### src/rtl/prbs_chk_10b.sv
// prbs_chk_10b: serial checker for the 10-bit XNOR LFSR sequence
// (b[n+10] = ~(b[n+3] ^ b[n])). It self-synchronises in SEARCH, confirms the
// alignment in VERIFY, and then flywheels on its own predictions in LOCKED.
// In LOCKED it counts bit errors and drops back to SEARCH when the errors in
// one observation window reach LOSS_ERRS.
// Optional build macro PRBS_CHK_STICKY_LOSS_EN adds the sticky lost_lock output.
module prbs_chk_10b #(
  parameter int unsigned LOCK_COUNT = 16,
  parameter int unsigned WINDOW     = 64,
  parameter int unsigned LOSS_ERRS  = 4,
  parameter int unsigned ERR_W      = 16
) (
  input  logic             clk,
  input  logic             reset,
  input  logic             in_valid,
  input  logic             in_bit,
  input  logic             clear_err,
  output logic             locked,
  output logic             err_pulse,
  output logic [ERR_W-1:0] err_count,
`ifdef PRBS_CHK_STICKY_LOSS_EN
  output logic             lost_lock,
`endif
  output logic [1:0]       state_out
);

  localparam int unsigned HIST_W  = 10;
  localparam int unsigned FILL_W  = 4;
  localparam int unsigned MATCH_W = 8;
  localparam int unsigned WIN_W   = $clog2(WINDOW);
  localparam int unsigned WERR_W  = $clog2(WINDOW + 1);

  typedef enum logic [1:0] {
    SEARCH = 2'b00,
    VERIFY = 2'b01,
    LOCKED = 2'b10
  } state_t;

  state_t               state, state_nxt;
  logic [HIST_W-1:0]    hist, hist_nxt;
  logic [FILL_W-1:0]    fill, fill_nxt;
  logic [MATCH_W-1:0]   match, match_nxt;
  logic [WIN_W-1:0]     win, win_nxt;
  logic [WERR_W-1:0]    werr, werr_nxt;
  logic [ERR_W-1:0]     err_count_nxt;
  logic                 err_pulse_nxt;
`ifdef PRBS_CHK_STICKY_LOSS_EN
  logic                 lost_nxt;
`endif

  logic                 pred_c;
  logic                 mism_c;
  logic [HIST_W-1:0]    shift_rx_c;
  logic [MATCH_W-1:0]   match_inc_c;
  logic [WERR_W-1:0]    werr_inc_c;

  // Prediction of the next sequence bit and the candidate shifted history
  assign pred_c      = ~(hist[3] ^ hist[0]);
  assign mism_c      = in_bit ^ pred_c;
  assign shift_rx_c  = {in_bit, hist[HIST_W-1:1]};
  assign match_inc_c = match + MATCH_W'(1);
  assign werr_inc_c  = werr + WERR_W'(mism_c);

  assign state_out = state;

  // FSM state register
  always_ff @(posedge clk or posedge reset) begin
    if (reset) state <= SEARCH;
    else       state <= state_nxt;
  end

  // Next-state, history, counters and error bookkeeping
  always_comb begin
    state_nxt     = state;
    hist_nxt      = hist;
    fill_nxt      = fill;
    match_nxt     = match;
    win_nxt       = win;
    werr_nxt      = werr;
    err_count_nxt = err_count;
    err_pulse_nxt = 1'b0;
`ifdef PRBS_CHK_STICKY_LOSS_EN
    lost_nxt      = lost_lock;
`endif

    if (in_valid) begin
      case (state)
        SEARCH: begin
          hist_nxt = shift_rx_c;
          if (fill == FILL_W'(HIST_W - 1)) begin
            // Full history: all ones is the XNOR lock-up state, refill instead
            fill_nxt = '0;
            if (shift_rx_c != {HIST_W{1'b1}}) begin
              state_nxt = VERIFY;
              match_nxt = '0;
            end
          end else begin
            fill_nxt = fill + FILL_W'(1);
          end
        end

        VERIFY: begin
          // Received bits still feed the history until alignment is trusted
          hist_nxt = shift_rx_c;
          if (mism_c) begin
            match_nxt = '0;
          end else if (match_inc_c == MATCH_W'(LOCK_COUNT)) begin
            state_nxt = LOCKED;
            match_nxt = '0;
            win_nxt   = '0;
            werr_nxt  = '0;
          end else begin
            match_nxt = match_inc_c;
          end
        end

        LOCKED: begin
          // Flywheel: predicted bit is shifted so a bad bit is not propagated
          hist_nxt = {pred_c, hist[HIST_W-1:1]};
          win_nxt  = win + WIN_W'(1);
          if (mism_c) begin
            err_pulse_nxt = 1'b1;
            if (err_count != {ERR_W{1'b1}}) err_count_nxt = err_count + ERR_W'(1);
          end
          if (mism_c && (werr_inc_c == WERR_W'(LOSS_ERRS))) begin
            state_nxt = SEARCH;
            fill_nxt  = '0;
            win_nxt   = '0;
            werr_nxt  = '0;
          end else if (win == WIN_W'(WINDOW - 1)) begin
            // A wrapping error is carried into the new window
            werr_nxt = WERR_W'(mism_c);
          end else begin
            werr_nxt = werr_inc_c;
          end
        end

        default: begin
          state_nxt = SEARCH;
          fill_nxt  = '0;
        end
      endcase
    end

    if (clear_err) err_count_nxt = '0;

`ifdef PRBS_CHK_STICKY_LOSS_EN
    if (clear_err) lost_nxt = 1'b0;
    if ((state == LOCKED) && (state_nxt == SEARCH)) lost_nxt = 1'b1;
`endif
  end

  // Datapath and registered outputs
  always_ff @(posedge clk or posedge reset) begin
    if (reset) begin
      hist      <= '0;
      fill      <= '0;
      match     <= '0;
      win       <= '0;
      werr      <= '0;
      err_count <= '0;
      err_pulse <= 1'b0;
      locked    <= 1'b0;
`ifdef PRBS_CHK_STICKY_LOSS_EN
      lost_lock <= 1'b0;
`endif
    end else begin
      hist      <= hist_nxt;
      fill      <= fill_nxt;
      match     <= match_nxt;
      win       <= win_nxt;
      werr      <= werr_nxt;
      err_count <= err_count_nxt;
      err_pulse <= err_pulse_nxt;
      locked    <= (state_nxt == LOCKED);
`ifdef PRBS_CHK_STICKY_LOSS_EN
      lost_lock <= lost_nxt;
`endif
    end
  end

endmodule

### config.mk
export PLATFORM = ihp-sg13g2
export DESIGN_NAME = prbs_chk_10b
export DESIGN_NICKNAME = d
export VERILOG_FILES = /design/src/rtl/prbs_chk_10b.sv
export SDC_FILE = /design/constraint.sdc
export NUM_CORES = 1
export LEC_CHECK = 0
export ABC_AREA = 0
export BUFFER_PORTS_ARGS = -buffer_cell sg13g2_buf_2
export CAP_MARGIN = 20
export CORE_MARGIN = 20
export CORE_UTILIZATION = 44
export DETAILED_ROUTE_END_ITERATION = 10
export PLACE_DENSITY = 0.66
export SYNTH_ARGS = -nofsm -noshare
export SYNTH_HDL_FRONTEND = slang
export SYNTH_SLANG_ARGS = --single-unit
### constraint.sdc
create_clock -name clk -period 1.63 [get_ports clk]
set_clock_uncertainty 0.05 [all_clocks]
set_input_delay 0.2445 -clock clk [delete_from_list [all_inputs] [get_ports clk]]
set_output_delay 0.2445 -clock clk [all_outputs]
set_load 0.01 [all_outputs]
==> run summary, run 1 <==
Status: completed
Drt drc: 0
Vias in the first global route: 2,684
First-pass GRT wire length: 15,500 µm
Startpoint types: register
Crit path required time: 1700 ps
Final min period: 1520 ps
Flops & latches, synth: 55
# setup viols final: 0
Nets: 386
Sequential share of power: 0.618
Largest net degree at the start of global routing: 9
CTS sink cnt: 55
Total gr overflow: 0
Pwr dens: 691 nW/µm²
Distinct cells, synth: 29
CTS Root Cell: buf_4
Longest Clk Path Bufs: 2
Mapped Nets: 337
Clock power frac: 0.119
Comb power frac: 0.263
Sw Ratio: 0.272
Slew at the pin closest to its max-slew limit: 465 ps
CP max FO: 8
Cells on worst reg2reg path: 6
TNS Setup: 0 ps
Hold Vio Cnt, Final: 0
Hold buffers post-CTS: 0
Hold Path Depth: 2
Commonest cells in the netlist: dfrbpq_1 (55), nand3_1 (31), o21ai_1 (22), nor2_1 (21), inv_1 (20)
Final HPWL DP: 7040 µm
Die X: 151 µm
Number of antenna-violating nets in the routed design: 0
Ports: 25
Placeable Area: 11,700 µm²
Count leader, synth: dfrbpq_1
Routed Wire Length: 9230 µm
NetSw: 1.11 mW
CTS tree: built
Area grow syn2layout: 8.59%
Post-Syn Instances: 332
CP arrival: 1590 ps
Die Footprint: 22,900 µm²
Yosys warning total: 1
Initial Utilization: 0.465
Postcts setup bufs: 0
Vias per cell: 6.77
Synth top area share: 0.494
Fin crit share: 0.934
Row count: 28
Crit Path Category: reg2reg
Largest area contributor in the netlist: dfrbpq_1
Reg clk slew, reported paths: 50 ps
Final instance area: 5920 µm²
Die Y: 151 µm
Share of cells above drive strength 1: 0.105
TritonCTS buffer count: 9
Post-synthesis sequential area ratio: 0.494
Number of diodes: 0
# port buffers: 24
Slew margin rel.: 0.814
CTS resizes: 0
Hold Crit Class: in2reg
Maximum vdd drop: 8.77 mV
RSZ-0062 raised after global routing: no
Max-fanout violation count: 0
Ys flop type: dfrbpq_1
Worst skew pair latency: 230 ps
Max Cap Viol: 0
Well tap count: 0
Antenna violations before repair: 0
Gr usage total: 0.0559
Vias: 2,574
Post-Syn Area per Cell: 16.4 µm²
Fin. max-slew vios: 0
Endpoint class of the critical path: register
Wire length per cell: 24.3 µm
Leakage: 389 nW
CTS H-tree lvls: 3
Placer Congestion: 0.486
Internal power: 2.98 mW
Placement Cell Area: 5780 µm²
DR pass1 iterations: 4
Synth Cell Area: 5450 µm²
Peak Freq: 657 MHz
Top area cells in the synthesized netlist: dfrbpq_1 (49%), nand3_1 (5.2%), mux2_1 (4.3%)
Number of DRC markers in iteration 0: 137
registers in the layout, summed over array words and instances (netlist names):
name / flops
err_count: 16
hist: 10
match: 8
werr: 7
win: 6
fill: 4
state_out: 2
err_pulse: 1
locked: 1
metal layers:
layer   track usage  routed length, µm
Metal2        0.140               4920
Metal3       0.0889               4090
Metal5            0                 10
Metal4     0.000790                202
layout make-up:
cell class	instances	area, µm²
Clock buffer	9	131
Clock inverter	1	5.44
Fill cell	675	5820
Inverter	20	109
Multi-Input combinational cell	242	2530
Sequential cell	55	2690
Timing Repair Buffer	53	448
stage by stage:
stage,util,setup WS [ps],power (mW),cells,hold WS (ps)
finish,0.504,108,4.09,380,128
global route,0.504,0.992,4.31,380,110
CTS,0.504,104,4.10,380,118
detailed placement,0.493,118,3.61,370,240
global placement,0.493,145,3.59,370,230
floorplan,-,164,3.28,332,216
placed cells by master (no fill, tap or decap), types with 13 or more instances in the layout:
cell type,instances
buf_1,26
o21ai_1,22
dfrbpq_1,55
mux2_1,13
buf_2,26
nand3_1,31
nand2_1,16
a21oi_1,19
nand4_1,15
nor2_1,21
inv_1,21
nor3_1,13
worst max-delay path: stages, from the launching register on:
cell,delay [ps]
dfrbpq_1,220
xnor2_1,180
buf_1,140
mux2_2,230
o21ai_1,300
nand2_1,140
a21o_1,140
cell families (layout without fill, tap and decap cells):
family                 count (synthesis)  count (layout)  share of synthesized area
buffers and inverters                 35              83                     0.0413
AO/OA/AOI/OAI                         64              64                      0.120
XOR/XNOR                               7               7                     0.0186
AND/OR/NAND/NOR                      155             155                      0.271
flip-flops                            55              55                      0.494
multiplexers                          16              16                     0.0542
power groups by stage:
stage               Combinational [mW]  Sequential (mW)  Clock [mW]
global route                      1.19             2.56       0.557
detailed placement                1.06             2.55           0
finish                            1.07             2.53       0.488
CTS                               1.07             2.52       0.509
floorplan                        0.787             2.50           0
global placement                  1.05             2.54           0
final timing paths:
check | start | endpoint | slack (ps)
min in group asynchronous | reset | fill[0] | 330
setup / recovery | hist[3] | fill[0] | 110
hold / removal | clear_err | err_count[7] | 130
hold reg to reg | win[5] | win[5] | 250
setup reg to reg | hist[3] | fill[0] | 110
max in group asynchronous | reset | win[3] | 790
(Power assumes the default switching activity.)
==> run 2, diff against run 1 <==
--- a/config.mk
+++ b/config.mk
@@ -8,10 +8,12 @@
 export ABC_AREA = 0
 export BUFFER_PORTS_ARGS = -buffer_cell sg13g2_buf_2
 export CAP_MARGIN = 20
+export CELL_PAD_IN_SITES_DETAIL_PLACEMENT = 0
+export CELL_PAD_IN_SITES_GLOBAL_PLACEMENT = 2
 export CORE_MARGIN = 20
-export CORE_UTILIZATION = 44
+export CORE_UTILIZATION = 40
 export DETAILED_ROUTE_END_ITERATION = 10
-export PLACE_DENSITY = 0.66
+export PLACE_DENSITY = 0.84
 export SYNTH_ARGS = -nofsm -noshare
 export SYNTH_HDL_FRONTEND = slang
 export SYNTH_SLANG_ARGS = --single-unit
==> run 2 against run 1 <==
Effect of this change:
- final cell count is 1.1% higher
- global-route usage is 0.12 points lower
- non-clock buffer count is 4 higher
- via count is 0.39% lower
- count of clock-buffer cells in the layout stayed put
- flip-flop and latch count stayed put
==> run summary, run 2 (synthesized netlist as in run 1, its figures left out) <==
Area grow syn2layout: 8.92%
Peak Freq: 687 MHz (+4.5%)
Placement Cell Area: 5800 µm² (+0.31%)
Max FFs per register: 16 (unchanged)
Initial Utilization: 0.414 (-0.0507)
Die X: 157 µm (+3.6%)
Startpoint types: register
Internal power: 2.98 mW (+0.14%)
Largest registers: err_count (16), hist (10), match (8)
Wire length per cell: 24.9 µm (+2.6%)
Largest net degree at the start of global routing: 9 (unchanged)
Sw Ratio: 0.272 (-0.000419)
Post-Place Worst Slack: 164 ps (+46.7 ps)
Cells after DPL: 374 (+1.1%)
Hold wc startpoint: clear_err
Final instance area: 5940 µm² (+0.31%)
Crit path required time: 1710 ps (about the same)
Antenna violations before repair: 0 (unchanged)
Crit Path Category: reg2reg
Non-filler cells, final: 384 (+1.1%)
CP max FO: 8 (unchanged)
CP arrival: 1530 ps (-60 ps)
Die Footprint: 24,600 µm² (+7.3%)
CTS sink cnt: 55 (unchanged)
Clock power frac: 0.119 (about the same)
Final HPWL DP: 7210 µm (+2.5%)
Die Y: 157 µm (+3.6%)
Sequential share of power: 0.619 (about the same)
RSZ-0062 raised after global routing: no
Worst skew pair latency: 230 ps (about the same)
Leakage: 477 nW (+22%)
Ports: 25 (unchanged)
Slew margin rel.: 0.880 (+0.0651)
Vias in the first global route: 2,657 (-1.0%)
Fin. max-slew vios: 0 (unchanged)
Status: completed
Row count: 30 (+7.1%)
Slew at the pin closest to its max-slew limit: 302 ps (-163 ps)
Drt drc: 0 (unchanged)
Fillers: 799 (+18%)
NetSw: 1.11 mW (about the same)
Total gr overflow: 0 (unchanged)
Vias per cell: 6.68 (-1.4%)
R2R Path End: fill[0]
Maximum vdd drop: 5.69 mV (-35%)
# setup viols final: 0 (unchanged)
Fin crit share: 0.893 (-0.0404)
Critical path endpoint: fill[0]
Hold Crit Class: in2reg
Endpoint class of the critical path: register
Reg clk slew, reported paths: 50 ps (about the same)
Number of DRC markers in iteration 0: 77 (-44%)
Vias: 2,564 (-0.39%)
Pwr dens: 689 nW/µm² (-0.22%)
Share of cells above drive strength 1: 0.109 (+0.00411)
Hold buffers post-CTS: 0 (unchanged)
Comb power frac: 0.262 (about the same)
Cells on worst reg2reg path: 6 (unchanged)
Hold Vio Cnt, Final: 0 (unchanged)
TritonCTS buffer count: 9 (unchanged)
CTS Root Cell: buf_4
Routed Wire Length: 9570 µm (+3.7%)
Postcts setup bufs: 0 (unchanged)
CTS resizes: 0 (unchanged)
Number of antenna-violating nets in the routed design: 0 (unchanged)
DR pass1 iterations: 4 (unchanged)
Commonest non-fill, non-tap cell in the layout: dfrbpq_1
Placeable Area: 13,200 µm² (+12%)
Reg2Reg Setup Slack: 170 ps (+70 ps)
First-pass GRT wire length: 15,800 µm (+2.1%)
Most flops, register: err_count
Crit path from: hist[3]
Longest Clk Path Bufs: 2 (unchanged)
Placer Congestion: 0.477 (-1.9%)
Most frequent cells in the layout: dfrbpq_1 (55), nand3_1 (31), buf_2 (29), buf_1 (28), o21ai_1 (22)
Critical R2R Launch: hist[3]
Setup WS post-layout: 174 ps (+65.8 ps)
TNS Setup: 0 ps (unchanged)
# port buffers: 24 (unchanged)
Gr usage total: 0.0546 (-0.00121)
Storage cell area: 2690 µm² (unchanged)
Well tap count: 0 (unchanged)
Max Cap Viol: 0 (unchanged)
Multi-input logic area: 2530 µm² (unchanged)
Final min period: 1460 ps (-65.8 ps)
Nets: 390 (+1.0%)
Number of diodes: 0 (unchanged)
CTS tree: built
CTS H-tree lvls: 3 (unchanged)
Max-fanout violation count: 0 (unchanged)
-- run 2: cell count changes in the layout (fill, tap and decap cells not counted) --
cell / change
buf_8: -1
buf_1: +2
buf_2: +3
-- run 2: through the flow --
stage               power (mW)  hold slack, ps  utilization
floorplan                 3.28             216            -
finish                    4.09             137        0.451
detailed placement        3.63             231        0.440
global route              4.31             127        0.451
CTS                       4.11             127        0.451
global placement          3.62             229        0.440
-- run 2: layer usage --
layer | wire length (µm) | vias to the layer above | global-route usage
Metal1 | - | 1342 | -
Metal4 | 50 | 0 | 0
Metal5 | 0 | - | 0
Metal2 | 5150 | 1200 | 0.133
Metal3 | 4380 | 22 | 0.0905
-- run 2: final cells by class --
type,count,share of cell area
timing repair buffer,57,0.0785
clock buffer,9,0.0220
sequential,55,0.454
inverter,20,0.0183
clock inverter,1,0.000917
multi-input combinational,242,0.427
-- run 2: critical path: stages (launching register included) --
cell	delay, ps
dfrbpq_1	220
xnor2_1	130
buf_1	150
mux2_2	250
o21ai_1	290
nand2_1	130
a21o_1	140
-- run 2: worst min path at each step --
stage,endpoint,slack (ps),depth (start not counted)
6_report,err_count[4],140,2
5_1_grt,err_count[4],130,2
4_1_cts,err_count[4],130,2
3_5_place_dp,win[5],230,2
3_3_place_gp,win[5],230,2
2_1_floorplan,win[5],220,2
-- run 2: power by group through the flow --
stage / Combinational [mW] / Sequential, mW / Clock, mW
final: 1.07 / 2.53 / 0.487
after global routing: 1.20 / 2.56 / 0.549
after CTS: 1.08 / 2.53 / 0.504
after detailed placement: 1.07 / 2.56 / 0
after global placement: 1.07 / 2.55 / 0
after floorplan: 0.787 / 2.50 / 0
==> run 3, diff against run 2 <==
--- a/config.mk
+++ b/config.mk
@@ -6,13 +6,13 @@
 export NUM_CORES = 1
 export LEC_CHECK = 0
 export ABC_AREA = 0
-export BUFFER_PORTS_ARGS = -buffer_cell sg13g2_buf_2
 export CAP_MARGIN = 20
 export CELL_PAD_IN_SITES_DETAIL_PLACEMENT = 0
 export CELL_PAD_IN_SITES_GLOBAL_PLACEMENT = 2
 export CORE_MARGIN = 20
-export CORE_UTILIZATION = 40
+export CORE_UTILIZATION = 42
 export DETAILED_ROUTE_END_ITERATION = 10
+export DONT_BUFFER_PORTS = 1
 export PLACE_DENSITY = 0.84
 export SYNTH_ARGS = -nofsm -noshare
 export SYNTH_HDL_FRONTEND = slang
==> run 3 against run 2 <==
Effect of this change:
- the flow now finishes with violations (max-fanout violations)
- combinational power barely moved
- sequential power barely moved
- clock power rose by 0.8%
- flip-flop and latch count did not move
- first-iteration DRC count rose by 43%
- critical path type unchanged
- wire length rose by 1.5%
==> run summary, run 3 (synthesized netlist as in run 1, its figures left out) <==
Status: finished with violations
Failing checks: max-fanout violations
DR pass1 iterations: 4 (unchanged)
Slew margin rel.: 0.877 (-0.00251)
Fin. max-slew vios: 0 (unchanged)
CTS H-tree lvls: 3 (unchanged)
Startpoint types: register
Die Y: 154 µm (-1.8%)
Crit-path cells: xnor2_1, buf_1, xor2_1, and3_1, and3_1, mux2_1
Commonest non-fill, non-tap cell in the layout: dfrbpq_1
Worst skew pair latency: 240 ps (about the same)
CP arrival: 1510 ps (-20 ps)
Crit path top cell by count: and3_1
Maximum vdd drop: 5.20 mV (-8.6%)
Number of antenna-violating nets in the routed design: 0 (unchanged)
Final min period: 1440 ps (-12.0 ps)
Fillers: 754 (-5.6%)
Pwr dens: 702 nW/µm² (+1.9%)
Reg2Reg Setup Slack: 190 ps (about the same)
DR WL Metal4: 107 µm (+110%)
Die Footprint: 23,700 µm² (-3.6%)
Vias per cell: 6.85 (+2.6%)
Nets: 369 (-5.4%)
Peak Freq: 692 MHz (+0.83%)
Antenna violations before repair: 0 (unchanged)
Fin crit share: 0.886 (-0.00736)
Well tap count: 0 (unchanged)
Crit path from: hist[3]
Largest net degree at the start of global routing: 22 (+13)
Vias: 2,488 (-3.0%)
Total power: 4.06 mW (-0.72%)
Non-filler cells, final: 363 (-5.5%)
Hold Vio Cnt, Final: 0 (unchanged)
TritonCTS buffer count: 9 (unchanged)
Crit Path Category: reg2reg
Ports: 25 (unchanged)
Critical Path Max Stage Delay: 260 ps (-30 ps)
Longest Clk Path Bufs: 2 (unchanged)
Drt drc: 0 (unchanged)
# setup viols final: 0 (unchanged)
Leakage: 438 nW (-8.0%)
Multi-input logic area: 2530 µm² (unchanged)
CP max-delay cell: xor2_1
Max FFs per register: 16 (unchanged)
Placeable Area: 12,500 µm² (-5.3%)
Slew at the pin closest to its max-slew limit: 308 ps (+6.30 ps)
Die X: 154 µm (-1.8%)
Critical R2R Launch: hist[3]
Number of DRC markers in iteration 0: 110 (+43%)
Total gr overflow: 0 (unchanged)
CTS Root Cell: buf_4
Wire length per cell: 26.8 µm (+7.4%)
Number of diodes: 0 (unchanged)
Most flops, register: err_count
Share of cells above drive strength 1: 0.0496 (-0.0598)
CP max FO: 6 (-2)
Max Cap Viol: 0 (unchanged)
Most frequent cells in the layout: dfrbpq_1 (55), nand3_1 (31), buf_1 (28), o21ai_1 (22)
Max-fanout violation count: 1 (+1)
Hold Crit Class: in2reg
Cells after DPL: 350 (-6.4%)
Postcts setup bufs: 0 (unchanged)
Final HPWL DP: 7130 µm (-1.1%)
Metal2 wire length: 5240 µm (+1.8%)
Reg clk slew, reported paths: 60 ps (about the same)
Hold buffers post-CTS: 1 (+1)
Row count: 29 (-3.3%)
Area grow syn2layout: 6.09%
Cells on worst reg2reg path: 6 (unchanged)
First-pass GRT wire length: 15,700 µm (-0.37%)
CTS resizes: 0 (unchanged)
Setup WS post-layout: 186 ps (+12.0 ps)
Vias in the first global route: 2,510 (-5.5%)
Critical path endpoint: err_count[6]
Gr usage total: 0.0573 (+0.00263)
CTS sink cnt: 55 (unchanged)
# port buffers: 0 (-100%)
Storage cell area: 2690 µm² (unchanged)
Endpoint class of the critical path: register
Final hold slack: 62.7 ps (-74.8 ps)
Metal3 WL post-DR: 4370 µm (about the same)
Routed Wire Length: 9720 µm (+1.5%)
CTS tree: built
Largest registers: err_count (16), hist (10), match (8)
Initial Utilization: 0.437 (+0.0233)
Crit path required time: 1700 ps (about the same)
Post-Place Worst Slack: 194 ps (+30.1 ps)
TNS Setup: 0 ps (unchanged)
RSZ-0062 raised after global routing: no
Placer Congestion: 0.474 (-0.73%)
R2R Path End: err_count[6]
run 3: metal layers:
metal	vias up	share of wire	GRT usage
Metal4	0	0.011	0
Metal2	1163	0.54	0.146
Metal3	24	0.45	0.0897
Metal5	-	0	0
Metal1	1301	-	-
run 3: cell type report:
class / instances / share of cell area
clock inverters: 1 / 0.000941
flip-flops and latches: 55 / 0.466
multi-input cells: 242 / 0.438
repair buffers: 36 / 0.0540
clock buffers: 9 / 0.0226
inverters: 20 / 0.0188
run 3: worst min-delay path by stage:
stage	slack [ps]	startpoint	endpoint	cells after the start
floorplan	220	win[5]	win[5]	2
global placement	230	win[5]	win[5]	2
detailed placement	230	win[5]	win[5]	2
CTS	3	clear_err	err_count[3]	1
global route	50	in_valid	match[5]	2
finish	60	in_valid	win[0]	2
run 3: where the power goes:
group          switching (mW)  total, mW  internal [mW]
combinational           0.604       1.04          0.439
clock                   0.285      0.491          0.206
sequential              0.219       2.53           2.31
run 3: critical path, delay by kind of cell, from the launching register on:
kind | cells | cell delay (ps)
buf+inv | 1 | 160
xor+xnor | 2 | 380
simple gates | 2 | 360
mux | 1 | 160
flops | 1 | 220
run 3: metrics by stage:
step	instance area [µm²]	utilization
floorplan	5450	-
global placement	5600	0.449
detailed placement	5600	0.449
CTS	5750	0.461
global route	5780	0.464
finish	5780	0.464
